## src/rtl/demux_sched_pkg.sv

```systemverilog
// Shared constants for the demux lane scheduler: FSM encoding, lane ids, default widths.
package demux_sched_pkg;

  typedef logic [1:0] state_t;

  localparam state_t ST_IDLE   = 2'd0;
  localparam state_t ST_ACTIVE = 2'd1;
  localparam state_t ST_STALL  = 2'd2;

  localparam logic LANE0 = 1'b0;
  localparam logic LANE1 = 1'b1;

  localparam int DEF_DATA_W = 8;
  localparam int DEF_CNT_W  = 8;

  function automatic logic other_lane(input logic lane);
    return ~lane;
  endfunction

endpackage

```

## src/rtl/lane_counter.sv

```systemverilog
// CNT_W event counter with increment enable; sat_en selects saturate-at-all-ones instead of wrap.
module lane_counter #(
  parameter int CNT_W = 8
) (
  input  logic             clk,
  input  logic             rst_n,
  input  logic             inc_en,
  input  logic             sat_en,
  output logic [CNT_W-1:0] count
);

  logic [CNT_W-1:0] count_r;
  logic [CNT_W-1:0] count_nxt_s;

  // next count: hold, wrap-increment, or stick at all-ones
  always_comb begin
    count_nxt_s = count_r;
    if (!inc_en) begin
      count_nxt_s = count_r;
    end else if (sat_en && (count_r == {CNT_W{1'b1}})) begin
      count_nxt_s = count_r;
    end else begin
      count_nxt_s = count_r + {{(CNT_W-1){1'b0}}, 1'b1};
    end
  end

  // counter register
  always_ff @(posedge clk or negedge rst_n) begin
    if (!rst_n) begin
      count_r <= {CNT_W{1'b0}};
    end else begin
      count_r <= count_nxt_s;
    end
  end

  assign count = count_r;

endmodule

```

## src/rtl/demux_lane_sched.sv

```systemverilog
// Byte-by-byte lane alternation onto the two demux lanes with per-lane pause back-pressure.
// Optional macro LANE_SKIP_EN: route around a paused lane instead of waiting for it.
module demux_lane_sched
  import demux_sched_pkg::*;
#(
  parameter int DATA_W = DEF_DATA_W,
  parameter int CNT_W  = DEF_CNT_W
) (
  input  logic              clk_4f,
  input  logic              reset_L,
  input  logic              enable,
  input  logic              valid_in,
  input  logic [DATA_W-1:0] data_in,
  output logic              ready_out,
  input  logic              pause0,
  input  logic              pause1,
  output logic              validout0,
  output logic              validout1,
  output logic [DATA_W-1:0] dataout0,
  output logic [DATA_W-1:0] dataout1,
  output logic              lane_ptr,
  output logic [CNT_W-1:0]  count0,
  output logic [CNT_W-1:0]  count1,
  output logic [CNT_W-1:0]  stall_cnt
);

  state_t            state_r;
  state_t            next_state_s;
  logic              lane_ptr_r;
  logic              lane_sel_s;
  logic              ready_s;
  logic              xfer_s;
  logic [1:0]        pause_s;
  logic              validout0_r;
  logic              validout1_r;
  logic [DATA_W-1:0] dataout0_r;
  logic [DATA_W-1:0] dataout1_r;

  assign pause_s = {pause1, pause0};
  assign xfer_s  = valid_in && ready_s;

  // FSM state register
  always_ff @(posedge clk_4f or negedge reset_L) begin
    if (!reset_L) begin
      state_r <= ST_IDLE;
    end else begin
      state_r <= next_state_s;
    end
  end

  // FSM next-state logic; dropping enable always wins
  always_comb begin
    next_state_s = state_r;
    case (state_r)
      ST_IDLE: begin
        if (enable) next_state_s = ST_ACTIVE;
        else        next_state_s = ST_IDLE;
      end
      ST_ACTIVE: begin
        if (!enable)                 next_state_s = ST_IDLE;
        else if (valid_in && !ready_s) next_state_s = ST_STALL;
        else                         next_state_s = ST_ACTIVE;
      end
      ST_STALL: begin
        if (!enable)                  next_state_s = ST_IDLE;
        else if (xfer_s || !valid_in) next_state_s = ST_ACTIVE;
        else                          next_state_s = ST_STALL;
      end
      default: next_state_s = ST_IDLE;
    endcase
  end

  // FSM outputs: ready and lane selection (enable gates ready so a falling enable blocks the edge)
  always_comb begin
    lane_sel_s = lane_ptr_r;
    ready_s    = 1'b0;
`ifdef LANE_SKIP_EN
    if (pause_s[lane_ptr_r] && !pause_s[other_lane(lane_ptr_r)]) begin
      lane_sel_s = other_lane(lane_ptr_r);
    end else begin
      lane_sel_s = lane_ptr_r;
    end
    if ((state_r != ST_IDLE) && enable && !(pause0 && pause1)) begin
      ready_s = 1'b1;
    end else begin
      ready_s = 1'b0;
    end
`else
    if ((state_r != ST_IDLE) && enable && !pause_s[lane_ptr_r]) begin
      ready_s = 1'b1;
    end else begin
      ready_s = 1'b0;
    end
`endif
  end

  // lane data/strobe registers and next-lane pointer (pointer survives IDLE)
  always_ff @(posedge clk_4f or negedge reset_L) begin
    if (!reset_L) begin
      lane_ptr_r  <= LANE0;
      validout0_r <= 1'b0;
      validout1_r <= 1'b0;
      dataout0_r  <= {DATA_W{1'b0}};
      dataout1_r  <= {DATA_W{1'b0}};
    end else begin
      validout0_r <= xfer_s && (lane_sel_s == LANE0);
      validout1_r <= xfer_s && (lane_sel_s == LANE1);
      if (xfer_s && (lane_sel_s == LANE0)) dataout0_r <= data_in;
      else                                 dataout0_r <= dataout0_r;
      if (xfer_s && (lane_sel_s == LANE1)) dataout1_r <= data_in;
      else                                 dataout1_r <= dataout1_r;
      if (xfer_s) lane_ptr_r <= other_lane(lane_sel_s);
      else        lane_ptr_r <= lane_ptr_r;
    end
  end

  lane_counter #(.CNT_W(CNT_W)) u_count0 (
    .clk    (clk_4f),
    .rst_n  (reset_L),
    .inc_en (xfer_s && (lane_sel_s == LANE0)),
    .sat_en (1'b0),
    .count  (count0)
  );

  lane_counter #(.CNT_W(CNT_W)) u_count1 (
    .clk    (clk_4f),
    .rst_n  (reset_L),
    .inc_en (xfer_s && (lane_sel_s == LANE1)),
    .sat_en (1'b0),
    .count  (count1)
  );

  lane_counter #(.CNT_W(CNT_W)) u_stall (
    .clk    (clk_4f),
    .rst_n  (reset_L),
    .inc_en (state_r == ST_STALL),
    .sat_en (1'b1),
    .count  (stall_cnt)
  );

  assign ready_out = ready_s;
  assign validout0 = validout0_r;
  assign validout1 = validout1_r;
  assign dataout0  = dataout0_r;
  assign dataout1  = dataout1_r;
  assign lane_ptr  = lane_ptr_r;

endmodule

```

## config.mk

```make
export PLATFORM = ihp-sg13g2
export DESIGN_NAME = demux_lane_sched
export DESIGN_NICKNAME = d
export VERILOG_FILES = /design/src/rtl/demux_sched_pkg.sv /design/src/rtl/lane_counter.sv /design/src/rtl/demux_lane_sched.sv
export SDC_FILE = /design/constraint.sdc
export NUM_CORES = 1
export LEC_CHECK = 0
export BUFFER_PORTS_ARGS = -buffer_cell sg13g2_buf_4
export CAP_MARGIN = 20
export CORE_AREA = 24 24 124 127
export CTS_BUF_LIST = sg13g2_buf_4 sg13g2_buf_8 sg13g2_buf_16
export DETAILED_ROUTE_END_ITERATION = 8
export DIE_AREA = 0 0 148 151
export SLEW_MARGIN = 20
export SYNTH_ARGS = -nofsm -noshare
export SYNTH_HDL_FRONTEND = slang
export SYNTH_SLANG_ARGS = --single-unit
```

## constraint.sdc

```tcl
create_clock -name clk_4f -period 1.39 [get_ports clk_4f]
set_clock_uncertainty 0.15 [all_clocks]
set_input_delay 0 -clock clk_4f [delete_from_list [all_inputs] [get_ports clk_4f]]
set_output_delay 0 -clock clk_4f [all_outputs]
set_load 0.05 [all_outputs]
```

==> results.txt, run 1 <==
After detailed routing, the number of remaining DRC violations is 0. Post-CTS timing repair inserted 0 buffers for setup. The most used flip-flop cell after synthesis is dfrbpq_1. The count of input and output buffers came out at 57. The final count of hold timing violations is 0.

The region available for standard cell placement spans 0.00981 mm2. The area of placed instances is 0.00430 mm2. The post-synthesis cell type count is 23. The fill cell total of the finished layout came out at 568. The wire length of the first global-routing pass came out at 9980 um.

The overall global routing resource usage is 4.26%. The number of vias in the routed layout is 1274. The level count of the clock H-tree came out at 3. The worst setup path is captured at a flip-flop. The type of the worst setup path is flip-flop to flip-flop. The average routed wire per standard cell is 26.7 um. The die area came out at 0.0223 mm2. Counting buffers and inverters, the worst setup path is 4 cells deep. The data required time of the worst path is 1350 ps. The leakage component of the power is 354 nW. Setup violations remaining at the end of the flow were counted as 0. The weighted congestion reported at the end of routability-driven placement came out at 0.506. For this run, the top clock speed supported by timing is 797 MHz. Synthesis produced 148 cells. In the finished design, the share of the clock period the worst path needs comes to 90.3%. The critical path buffer and inverter count is 0. The number of global-route vias before repair is 1428. The flow ran to the end, and the final reports show no timing, DRC or antenna violations. Setup repair after global routing left no endpoint under its margin. The ratio of total power to cell area came out at 927 mW/mm2.

The path class of the tightest hold or removal check is flip-flop to flip-flop. Clock-pin slew was measured on the worst setup and hold paths at 40 ps. The max-fanout violation count is 0.

Subtracting the final worst setup slack from the clock period gives 1260 ps. The longest individual stage delay on the worst path is 310 ps. The vertical extent of the die came out at 151 um. The area growth from synthesis to layout came out at 37.5%. The actual slew at the worst max-slew pin is 306 ps. Clock tree synthesis inserted a total of 9 buffers. The via density per instance came out at 5.29.

The share of synthesized area occupied by flip-flops and latches is 64.7%. The cell at the root of the clock tree is buf_4. STA classifies the critical path startpoint as a flip-flop. The initial antenna violation count came out at 0. Data arrives at the worst endpoint at 1220 ps.

The aggregate negative setup slack came out at 0 ps. The starting density of the core is 34.7%. In this run the core area contains 26 standard-cell rows. The cell type with the highest aggregate area in the netlist is dfrbpq_1. In this run the most critical hold path is launched from u_count1.count[7]. The fraction of the mapped netlist area in compound gates is 3.41%.

The tapcell count came out at 0. Of the total synthesized cell area, the portion taken by AND, OR, NAND and NOR gates is 12.8%. The overall overflow remaining after global route came out at 0. The depth of the worst hold-timing path is 1. The final net count is 254. The synthesized area came out at 0.00341 mm2. The worst register-to-register path ends at u_count1.count[7]. The worst register-to-register path has a depth of 4.

The clock tree from TritonCTS is built. The most common cell in the netlist is dfrbpq_1. The I/O pin total came out at 58. The HPWL after detailed placement is 5010 um. After synthesis, the share of cell area in mux cells is 10.1%.

The iteration-0 DRC count of the detailed router is 46. The maximum fanout count along the critical path came out at 7. The clock latency on the worst-skew pair is 230 ps. Yosys attributes the largest share of cell area to dfrbpq_1 65%, mux2_1 10%, xnor2_1 5.5%, nand2_1 2.8%, a21oi_1 1.9%. The detail route stage leaves a number of antenna-violating nets equal to 0. The ratio of cells with drive above 1 in the final layout is 29.9%. The main combinational cell family by area after synthesis is simple AND/OR/NAND/NOR gates.

The worst register-to-register path begins at state_r[1]. The xor and xnor area share after synthesis is 7.25%. The pre-antenna-repair detailed-routing pass consisted of 4 iterations. Entering global routing, the biggest net connects 9 pins. The number of antenna diodes in the final layout is 0. Among all stages on the critical path, the largest delay is contributed by nor4_2. After routing the design area is 0.00468 mm2. IR analysis of the VDD net gives a maximum drop of 12.1 mV. Wires add up to 6430 um.

The worst max-slew margin expressed relative to the limit is 87.8%. Synthesis produced a netlist with a net count of 162. The count of warnings emitted by yosys is 1. The largest buffer count on any clock path is 2. The number of register bits inferred by synthesis is 45. Grouping stages by cell kind, the critical path spends the most delay in simple AND/OR/NAND/NOR gates. The synthesized area per cell came out at 23.0 um2. In the synthesized netlist, the cells that appear most often are 45 x dfrbpq_1, 19 x mux2_1, 13 x nand2_1, 13 x xnor2_1. The clock sink count came out at 45. The number of maximum-capacitance constraint violations is 0. The worst min-delay path endpoint is u_count1.count[7].

The share of the synthesized area in the top cell type is 64.7%. The max-slew violation count is 0. The die boundary width is 148 um. The signal on the critical path passes through nor2_1 -> nor4_2 -> nand4_1 -> xnor2_1. The worst reg-to-reg setup slack is 130 ps.
## routing by layer
layer	global-route usage, %	wire length [um]
Metal4	0.106	55
Metal3	6.57	2750
Metal2	10.9	3620
Metal5	0	0
## final cells by class
cell class | instances | area, um2 | share of cell area (%)
flip-flops and latches | 45 | 2200 | 47.1
clock buffers | 9 | 131 | 2.79
repair buffers | 83 | 1150 | 24.5
inverters | 6 | 32.7 | 0.698
clock inverters | 3 | 16.3 | 0.349
multi-input cells | 95 | 1150 | 24.6
## timing repair
item                                    4_1_cts  5_1_grt
hold endpoints to repair                     48        0
hold buffers                                 14        0
resized for setup                             0        1
endpoints found under the setup margin        0        5
## worst max path at each step
| stage | start | to | slack (ps) |
|---|---|---|---|
| 4_1_cts | state_r[1] | dataout1[4] | 110 |
| 3_3_place_gp | state_r[1] | u_count1.count[7] | 170 |
| 6_report | state_r[1] | u_count1.count[7] | 130 |
| 5_1_grt | state_r[1] | dataout0[7] | 10 |
| 2_1_floorplan | lane_ptr | u_count1.count[7] | 100 |
| 3_5_place_dp | state_r[1] | dataout1[5] | 120 |
## metrics by stage
step | cells | hold WS (ps) | utilization, % | power [mW] | setup slack [ps]
after detailed placement | 215 | 22.3 | 43.9 | 3.85 | 119
after CTS | 241 | 139 | 47.7 | 4.39 | 111
after floorplan | 148 | -62.6 | - | 3.24 | 97.5
after global placement | 215 | 22.5 | 43.9 | 3.84 | 167
final | 241 | 135 | 47.7 | 4.34 | 135
after global routing | 241 | 154 | 47.7 | 4.54 | 10.8
## registers in the layout, indices dropped and copies added (netlist names)
name	count
validout0	1
dataout0	8
u_count1.count	8
validout1	1
u_count0.count	8
state_r	2
dataout1	8
lane_ptr	1
u_stall.count	8
## power by group
part / internal, mW / switching (mW)
registers: 2.25 / 0.184
clock network: 0.244 / 0.273
logic: 0.558 / 0.824
total: 3.06 / 1.28
## cells in the final DEF, fill, tap and decap left out
cell type and n:
a21o_1 2, a21oi_1 6, a21oi_2 1, and2_1 3
and4_1 2, buf_1 10, buf_2 2, buf_4 66
dfrbpq_1 45, dlygate4sd3_1 14, inv_1 9, mux2_1 19
nand2_1 13, nand2_2 1, nand2b_1 4, nand3_1 6
nand3b_1 1, nand4_1 2, nor2_1 7, nor3_1 4
nor4_1 1, nor4_2 2, o21ai_1 3, or2_1 1
xnor2_1 13, xor2_1 4
## kinds of logic (layout without fill, tap and decap cells)
family / count (synthesis) / count (layout)
compound gates: 12 / 12
xor+xnor: 17 / 17
buf+inv: 8 / 101
simple gates: 47 / 47
mux: 19 / 19
flops: 45 / 45
Note: power is estimated with default switching activity, not from simulation.
==> inputs of run 2 (changes only) <==
Settings changed: PLACE_DENSITY set to 0.61, SETUP_SLACK_MARGIN set to 0.1.
==> run 2 against run 1 <==
Compared with the run above: final cell count increased by 2.9%; maximum frequency increased by 1.8%; clock-buffer cell count unchanged; critical path type is now input port to flip-flop.
==> results.txt, run 2 (synthesis results as in run 1) <==
The run finished with clean final reports. The wire length reported by the detailed router came to 6630 um (+3.1%). The first-pass iteration count of the detailed router came out at 4 (unchanged). The pre-CTS setup slack came out at 149 ps (+29.5 ps). The worst hold margin came to 134 ps (-1.56 ps).

For hold timing, the worst endpoint is u_count1.count[7]. The class of the tightest hold or removal check is flip-flop to flip-flop. The final net count came out at 261 (+2.8%).

The average routed wire per standard cell came to 26.7 um (+0.20%). The clock latency on the worst-skew pair is 220 ps (about the same). The number of global-route vias before repair is 1399 (-2.0%). The iteration-0 DRC count of the detailed router is 78 (+70%). The final count of hold timing violations came out at 0 (unchanged).

The die boundary width is 148 um (unchanged). The count of input and output buffers is 57 (unchanged). The starting density of the core came out at 34.7% (unchanged). The initial antenna violation count came out at 0 (unchanged). Leaving out fill and tap cells, the most frequent cell in the layout is buf_4. The aggregate negative setup slack came out at 0 ps (unchanged). The CTS buffer count came out at 9 (unchanged). The worst reg-to-reg setup slack was 160 ps (+20 ps). The clock sink count came out at 45 (unchanged).

The worst register-to-register path ends at dataout1[0]. The number of DRC violations after detailed routing is 0 (unchanged). The leakage component of the power came out at 351 nW (-0.77%). The maximum fanout count along the critical path is 4 (-3). The clock slew at the register clock pins of the worst setup and hold paths is 40 ps (about the same). The ratio of cells with drive above 1 in the final layout was 31.5% (+1.6 points). The number of placement rows came out at 26 (unchanged). The number of antenna repair diodes is 0 (unchanged). The tapcell count is 0 (unchanged). The area of all placed cells without fillers came out at 0.00477 mm2 (+1.9%).

The area of placed instances is 0.00434 mm2 (+0.80%). The tree is rooted in a buf_4. The wire length of the first global-routing pass was 9720 um (-2.6%). The data arrival time at the worst-slack endpoint is 1190 ps (-30 ps). The total of endpoints with negative setup slack in the final report came out at 0 (unchanged). The weighted congestion reported at the end of routability-driven placement came out at 0.517 (+2.2%). The worst max-slew margin expressed relative to the limit came out at 89.6% (+1.8 points). The pin count of the biggest net entering global routing is 9 (unchanged). The I/O pin total is 58 (unchanged). The data required time of the worst path is 1350 ps (about the same). The worst register-to-register path begins at state_r[0].

In the layout the commonest cells are 67 x buf_4, 45 x dfrbpq_1, 19 x mux2_1. The number of maximum-capacitance constraint violations is 0 (unchanged). The max-slew violation count came to 0 (unchanged). The post-route worst setup slack came out at 157 ps (+22.6 ps). The die area was 0.0223 mm2 (unchanged). The overall global routing resource usage came out at 4.20% (-0.068 points). The sum of Metal4 wire segment lengths after detailed routing came out at 54 um (-1.8%). The area growth from synthesis to layout is 40.1%. The largest buffer count on any clock path came out at 2 (unchanged). The worst setup path is captured at a flip-flop. The path depth of the worst reg2reg path is 4 (unchanged). Setup repair after global routing left no endpoint under its margin. The overall overflow remaining after global route is 0 (unchanged). The ratio of total power to cell area came to 912 mW/mm2 (-1.5%). The via density per instance came to 5.32 (+0.61%). The minimum period implied by the final worst setup slack is 1230 ps (-22.6 ps).

The HPWL after detailed placement came out at 5300 um (+5.8%). The routed length on Metal3 came to 2690 um (-2.4%). The core area came out at 0.00981 mm2 (unchanged).

The level count of the clock H-tree came to 3 (unchanged). The max-fanout violation count came out at 0 (unchanged). TritonCTS built the clock tree. The actual slew at the worst max-slew pin is 260 ps (-45.5 ps). The Metal2 wire length is 3890 um (+7.4%). The highest clock rate came out at 811 MHz (+1.8%). The vertical extent of the die was 151 um (unchanged). The post-detailed-route count of antenna-violating nets came to 0 (unchanged). The worst ir drop on vdd is 6.96 mV (-43%). The type of the worst setup path is input port to flip-flop.

The worst hold path begins at u_count1.count[7]. The number of vias in the routed layout was 1319 (+3.5%). The depth of the worst hold-timing path is 1 (unchanged). The period utilization came out at 88.7% (-1.6 points). STA classifies the critical path startpoint as an input port.
run 2: cell count changes in the layout (fill, tap and decap cells not counted), sizes merged:
cell,before,now
buf,78,85
run 2: worst max-delay path, cell delays in order:
cell and delay, ps:
dlygate4sd3_1 370, buf_4 80, or2_1 150, a21oi_2 100
a21oi_1 50, nor2_1 70, dlygate4sd3_1 370
run 2: worst max-delay path by stage:
stage	cells after the start	endpoint	start
finish	7	state_r[0]	pause0
CTS	4	dataout0[4]	state_r[0]
global placement	4	dataout0[6]	state_r[0]
detailed placement	4	dataout0[6]	state_r[0]
global route	4	dataout1[0]	state_r[0]
floorplan	4	u_count1.count[7]	lane_ptr
run 2: area by class of cell:
type	instances	area [um2]
Sequential cell	45	2200
Fill cell	558	5040
Clock buffer	9	131
Timing Repair Buffer	90	1220
Inverter	6	32.7
Multi-Input combinational cell	95	1160
Clock inverter	3	16.3
run 2: through the flow:
step	power, mW	instances	util (%)
2_1_floorplan	3.24	148	-
3_3_place_gp	3.85	217	44.2
3_5_place_dp	3.86	217	44.2
4_1_cts	4.40	243	48.0
5_1_grt	4.55	248	48.6
6_report	4.35	248	48.6
run 2: timing repair:
action,CTS,global route
hold endpoints to repair,48,0
hold buffers,14,0
setup buffers,0,5
endpoints found under the setup margin,0,13
resized for setup,0,3
run 2: report_power, final:
group,internal [mW],switching [mW],total [mW]
logic,0.568,0.839,1.41
registers,2.26,0.181,2.44
clock network,0.244,0.267,0.511
run 2: layer usage:
metal	up-vias	share of wire, %	track usage, %
Metal4	0	0.81	0
Metal1	743	-	-
Metal3	15	40	6.01
Metal2	561	59	11.5
Metal5	-	0	0
==> inputs of run 3 (changes only) <==
Settings changed: PLACE_DENSITY 0.61 to 0.63, TNS_END_PERCENT set to 50.
Clock period 1.39 ns to 1.1 ns, I/O delays scaled along.
==> run 3 against run 2 <==
Compared with the run above: the flow now finishes with violations (hold timing); final cell count increased by 6.9%; register-to-register slack worse by 150 ps; worst hold slack worse by 350 ps; flip-flop and latch count did not move; first-iteration DRC count fell by 36%; core utilization increased by 2.0 points; critical endpoint is now u_count1.count[3].
==> results.txt, run 3 (synthesis results as in run 1) <==
The sum of Metal4 wire segment lengths after detailed routing came out at 29 um (-46%). The ratio of cells with drive above 1 in the final layout is 38.9% (+7.4 points). The average routed wire per standard cell came out at 26.0 um (-2.6%). CTS placed an instance of buf_4 at the clock tree root. The count of input and output buffers was 57 (unchanged).

The post-detailed-route count of antenna-violating nets is 0 (unchanged). The ratio of total power to cell area was 1140 mW/mm2 (+25%). The number of buffers inserted by hold repair at cts came to 9 (-5). The number of DRC violations after detailed routing was 0 (unchanged).

The worst reg-to-reg setup slack was 10 ps (-150 ps). The wire length reported by the detailed router came out at 6900 um (+4.0%). The data arrival time at the worst-slack endpoint is 1060 ps (-130 ps). The critical path's slowest cell is dfrbpq_2. The area growth from synthesis to layout is 45.9%.

The die boundary width came out at 148 um (unchanged). The leakage component of the power was 342 nW (-2.7%). In this run the critical register-to-register path is launched from lane_ptr. The clock latency on the worst-skew pair came out at 230 ps (about the same).

The tapcell count is 0 (unchanged). The wire length of the first global-routing pass came to 10500 um (+7.8%). STA classifies the critical path startpoint as a flip-flop.

The I/O pin total came out at 58 (unchanged). The critical path buffer and inverter count is 2 (-1). The depth of the worst hold-timing path is 3 (+2). The worst max-slew margin expressed relative to the limit came out at 90.9% (+1.3 points). The clock period could shrink to 1090 ps.

The data required time of the worst path came out at 1070 ps (-280 ps). The level count of the clock H-tree came to 3 (unchanged). The core area was 0.00981 mm2 (unchanged). The fill cell total of the finished layout came out at 547 (-2.0%). The worst hold path belongs to the class input port to flip-flop.

Setup repair after global routing could not meet its margin everywhere. The starting density of the core is 34.7% (unchanged). The longest individual stage delay on the worst path is 190 ps (-180 ps). In this design, the largest share of critical-path delay is due to simple AND/OR/NAND/NOR gates. The final count of hold timing violations is 8 (+8). The maximum fanout count along the critical path came out at 4 (unchanged).

The period utilization is 99.1%. The HPWL after detailed placement came to 5280 um (-0.33%). The number of cells on the critical path was 6 (-1). The run finished, with violations left. The iteration-0 DRC count of the detailed router was 50 (-36%). The highest clock rate came out at 918 MHz. The number of vias in the routed layout came out at 1396 (+5.8%).

The overall global routing resource usage is 4.44% (+0.24 points). The area of placed instances is 0.00448 mm2 (+3.2%). The cell total after placement came out at 231 (+6.5%). The number of global-route vias before repair is 1580 (+13%).

The worst hold margin came out at -216 ps (-350 ps). The max-fanout violation count came out at 0 (unchanged). The overall overflow remaining after global route is 0 (unchanged). The CTS buffer count was 9 (unchanged). The vertical extent of the die came out at 151 um (unchanged). The type of the worst setup path is flip-flop to flip-flop. The final reports fail on hold timing. The library cells used most frequently in the layout, excluding fill and tap cells, are 66 x buf_4, 37 x dfrbpq_1, 24 x buf_1. The max-slew violation count is 0 (unchanged). The clock slew at the register clock pins of the worst setup and hold paths came to 50 ps (about the same). In this run the most critical hold path is launched from enable. The final net count is 274 (+5.0%).

The Metal2 wire length is 3330 um (-14%). The worst ir drop on vdd came out at 13.5 mV (+94%). The worst min-delay path endpoint is state_r[0]. The initial antenna violation count came to 0 (unchanged). The actual slew at the worst max-slew pin came out at 227 ps (-33.0 ps). The clock sink count is 45 (unchanged). The die area is 0.0223 mm2 (unchanged). Leaving out fill and tap cells, the most frequent cell in the layout is buf_4.

The area of all placed cells without fillers is 0.00497 mm2 (+4.1%). The number of maximum-capacitance constraint violations came out at 0 (unchanged). The non-filler instance count after layout is 265 (+6.9%). The number of antenna repair diodes is 0 (unchanged). The largest buffer count on any clock path came out at 2 (unchanged). The first-pass iteration count of the detailed router is 4 (unchanged). The pin count of the biggest net entering global routing is 9 (unchanged). The critical register-to-register path endpoint is u_count1.count[3]. The via density per instance came out at 5.27 (-0.95%). STA classifies the critical path endpoint as a flip-flop. The routed length on Metal3 came to 3540 um (+32%). The number of placement rows came to 26 (unchanged). TritonCTS built the clock tree. The path depth of the worst reg2reg path came out at 6 (+2). Walking the worst path, the cells encountered are nand2b_1 -> buf_4 -> nor4_2 -> buf_2 -> nand2_2 -> xnor2_1.

The weighted congestion reported at the end of routability-driven placement came out at 0.534 (+3.2%). The total of endpoints with negative setup slack in the final report is 0 (unchanged).
## run 3: how the worst max path moves through the flow
| stage | startpoint | end | slack [ps] |
|---|---|---|---|
| after floorplan | lane_ptr | u_count0.count[5] | -60 |
| after global placement | lane_ptr | u_count0.count[5] | -6 |
| after detailed placement | lane_ptr | dataout0[5] | -0.5 |
| after CTS | lane_ptr | dataout0[5] | -7 |
| after global routing | state_r[0] | u_stall.count[3] | -30 |
| final | lane_ptr | u_count1.count[3] | 10 |
## run 3: final cells by class
| type | count | area, um2 | share of cell area [%] |
|---|---|---|---|
| Sequential cell | 45 | 2220 | 44.7 |
| Timing Repair Buffer | 103 | 1340 | 26.9 |
| Multi-Input combinational cell | 95 | 1210 | 24.3 |
| Clock buffer | 9 | 131 | 2.63 |
| Clock inverter | 7 | 38.1 | 0.767 |
| Inverter | 6 | 34.5 | 0.694 |
## run 3: timing repair
item,CTS,global route
endpoints found under the setup margin,41,42
setup buffers,3,6
gates resized for setup,16,7
endpoints found under the hold margin,37,8
pin swaps,15,11
## run 3: worst register-to-register path, delay by kind of cell (launching register included)
family | cells | stage delay [ps]
flip-flops | 1 | 190
AND/OR/NAND/NOR | 3 | 300
XOR/XNOR | 1 | 90
buffers and inverters | 2 | 240
## run 3: report_power, final
group | switching, mW | internal, mW
Combinational | 1.13 | 0.769
Sequential | 0.193 | 2.87
Clock | 0.367 | 0.320
## run 3: metal layers
metal   GRT usage [%]  vias to the layer above  share of wire [%]
Metal5              0                        -                  0
Metal4         0.0845                        0               0.42
Metal3           8.38                        4                 51
Metal2           9.36                      617                 48
Metal1              -                      775                  -
## run 3: per-stage QoR
step / utilization [%] / setup slack, ps / TNS, ps / total power, mW
6_report: 50.6 / 10.1 / 0 / 5.65
5_1_grt: 50.6 / -32.7 / -440 / 5.90
4_1_cts: 49.8 / -6.90 / -20.5 / 5.69
3_5_place_dp: 45.6 / -0.503 / -0.913 / 4.94
3_3_place_gp: 45.6 / -5.78 / -7.58 / 4.93
2_1_floorplan: - / -63.2 / -343 / 4.13
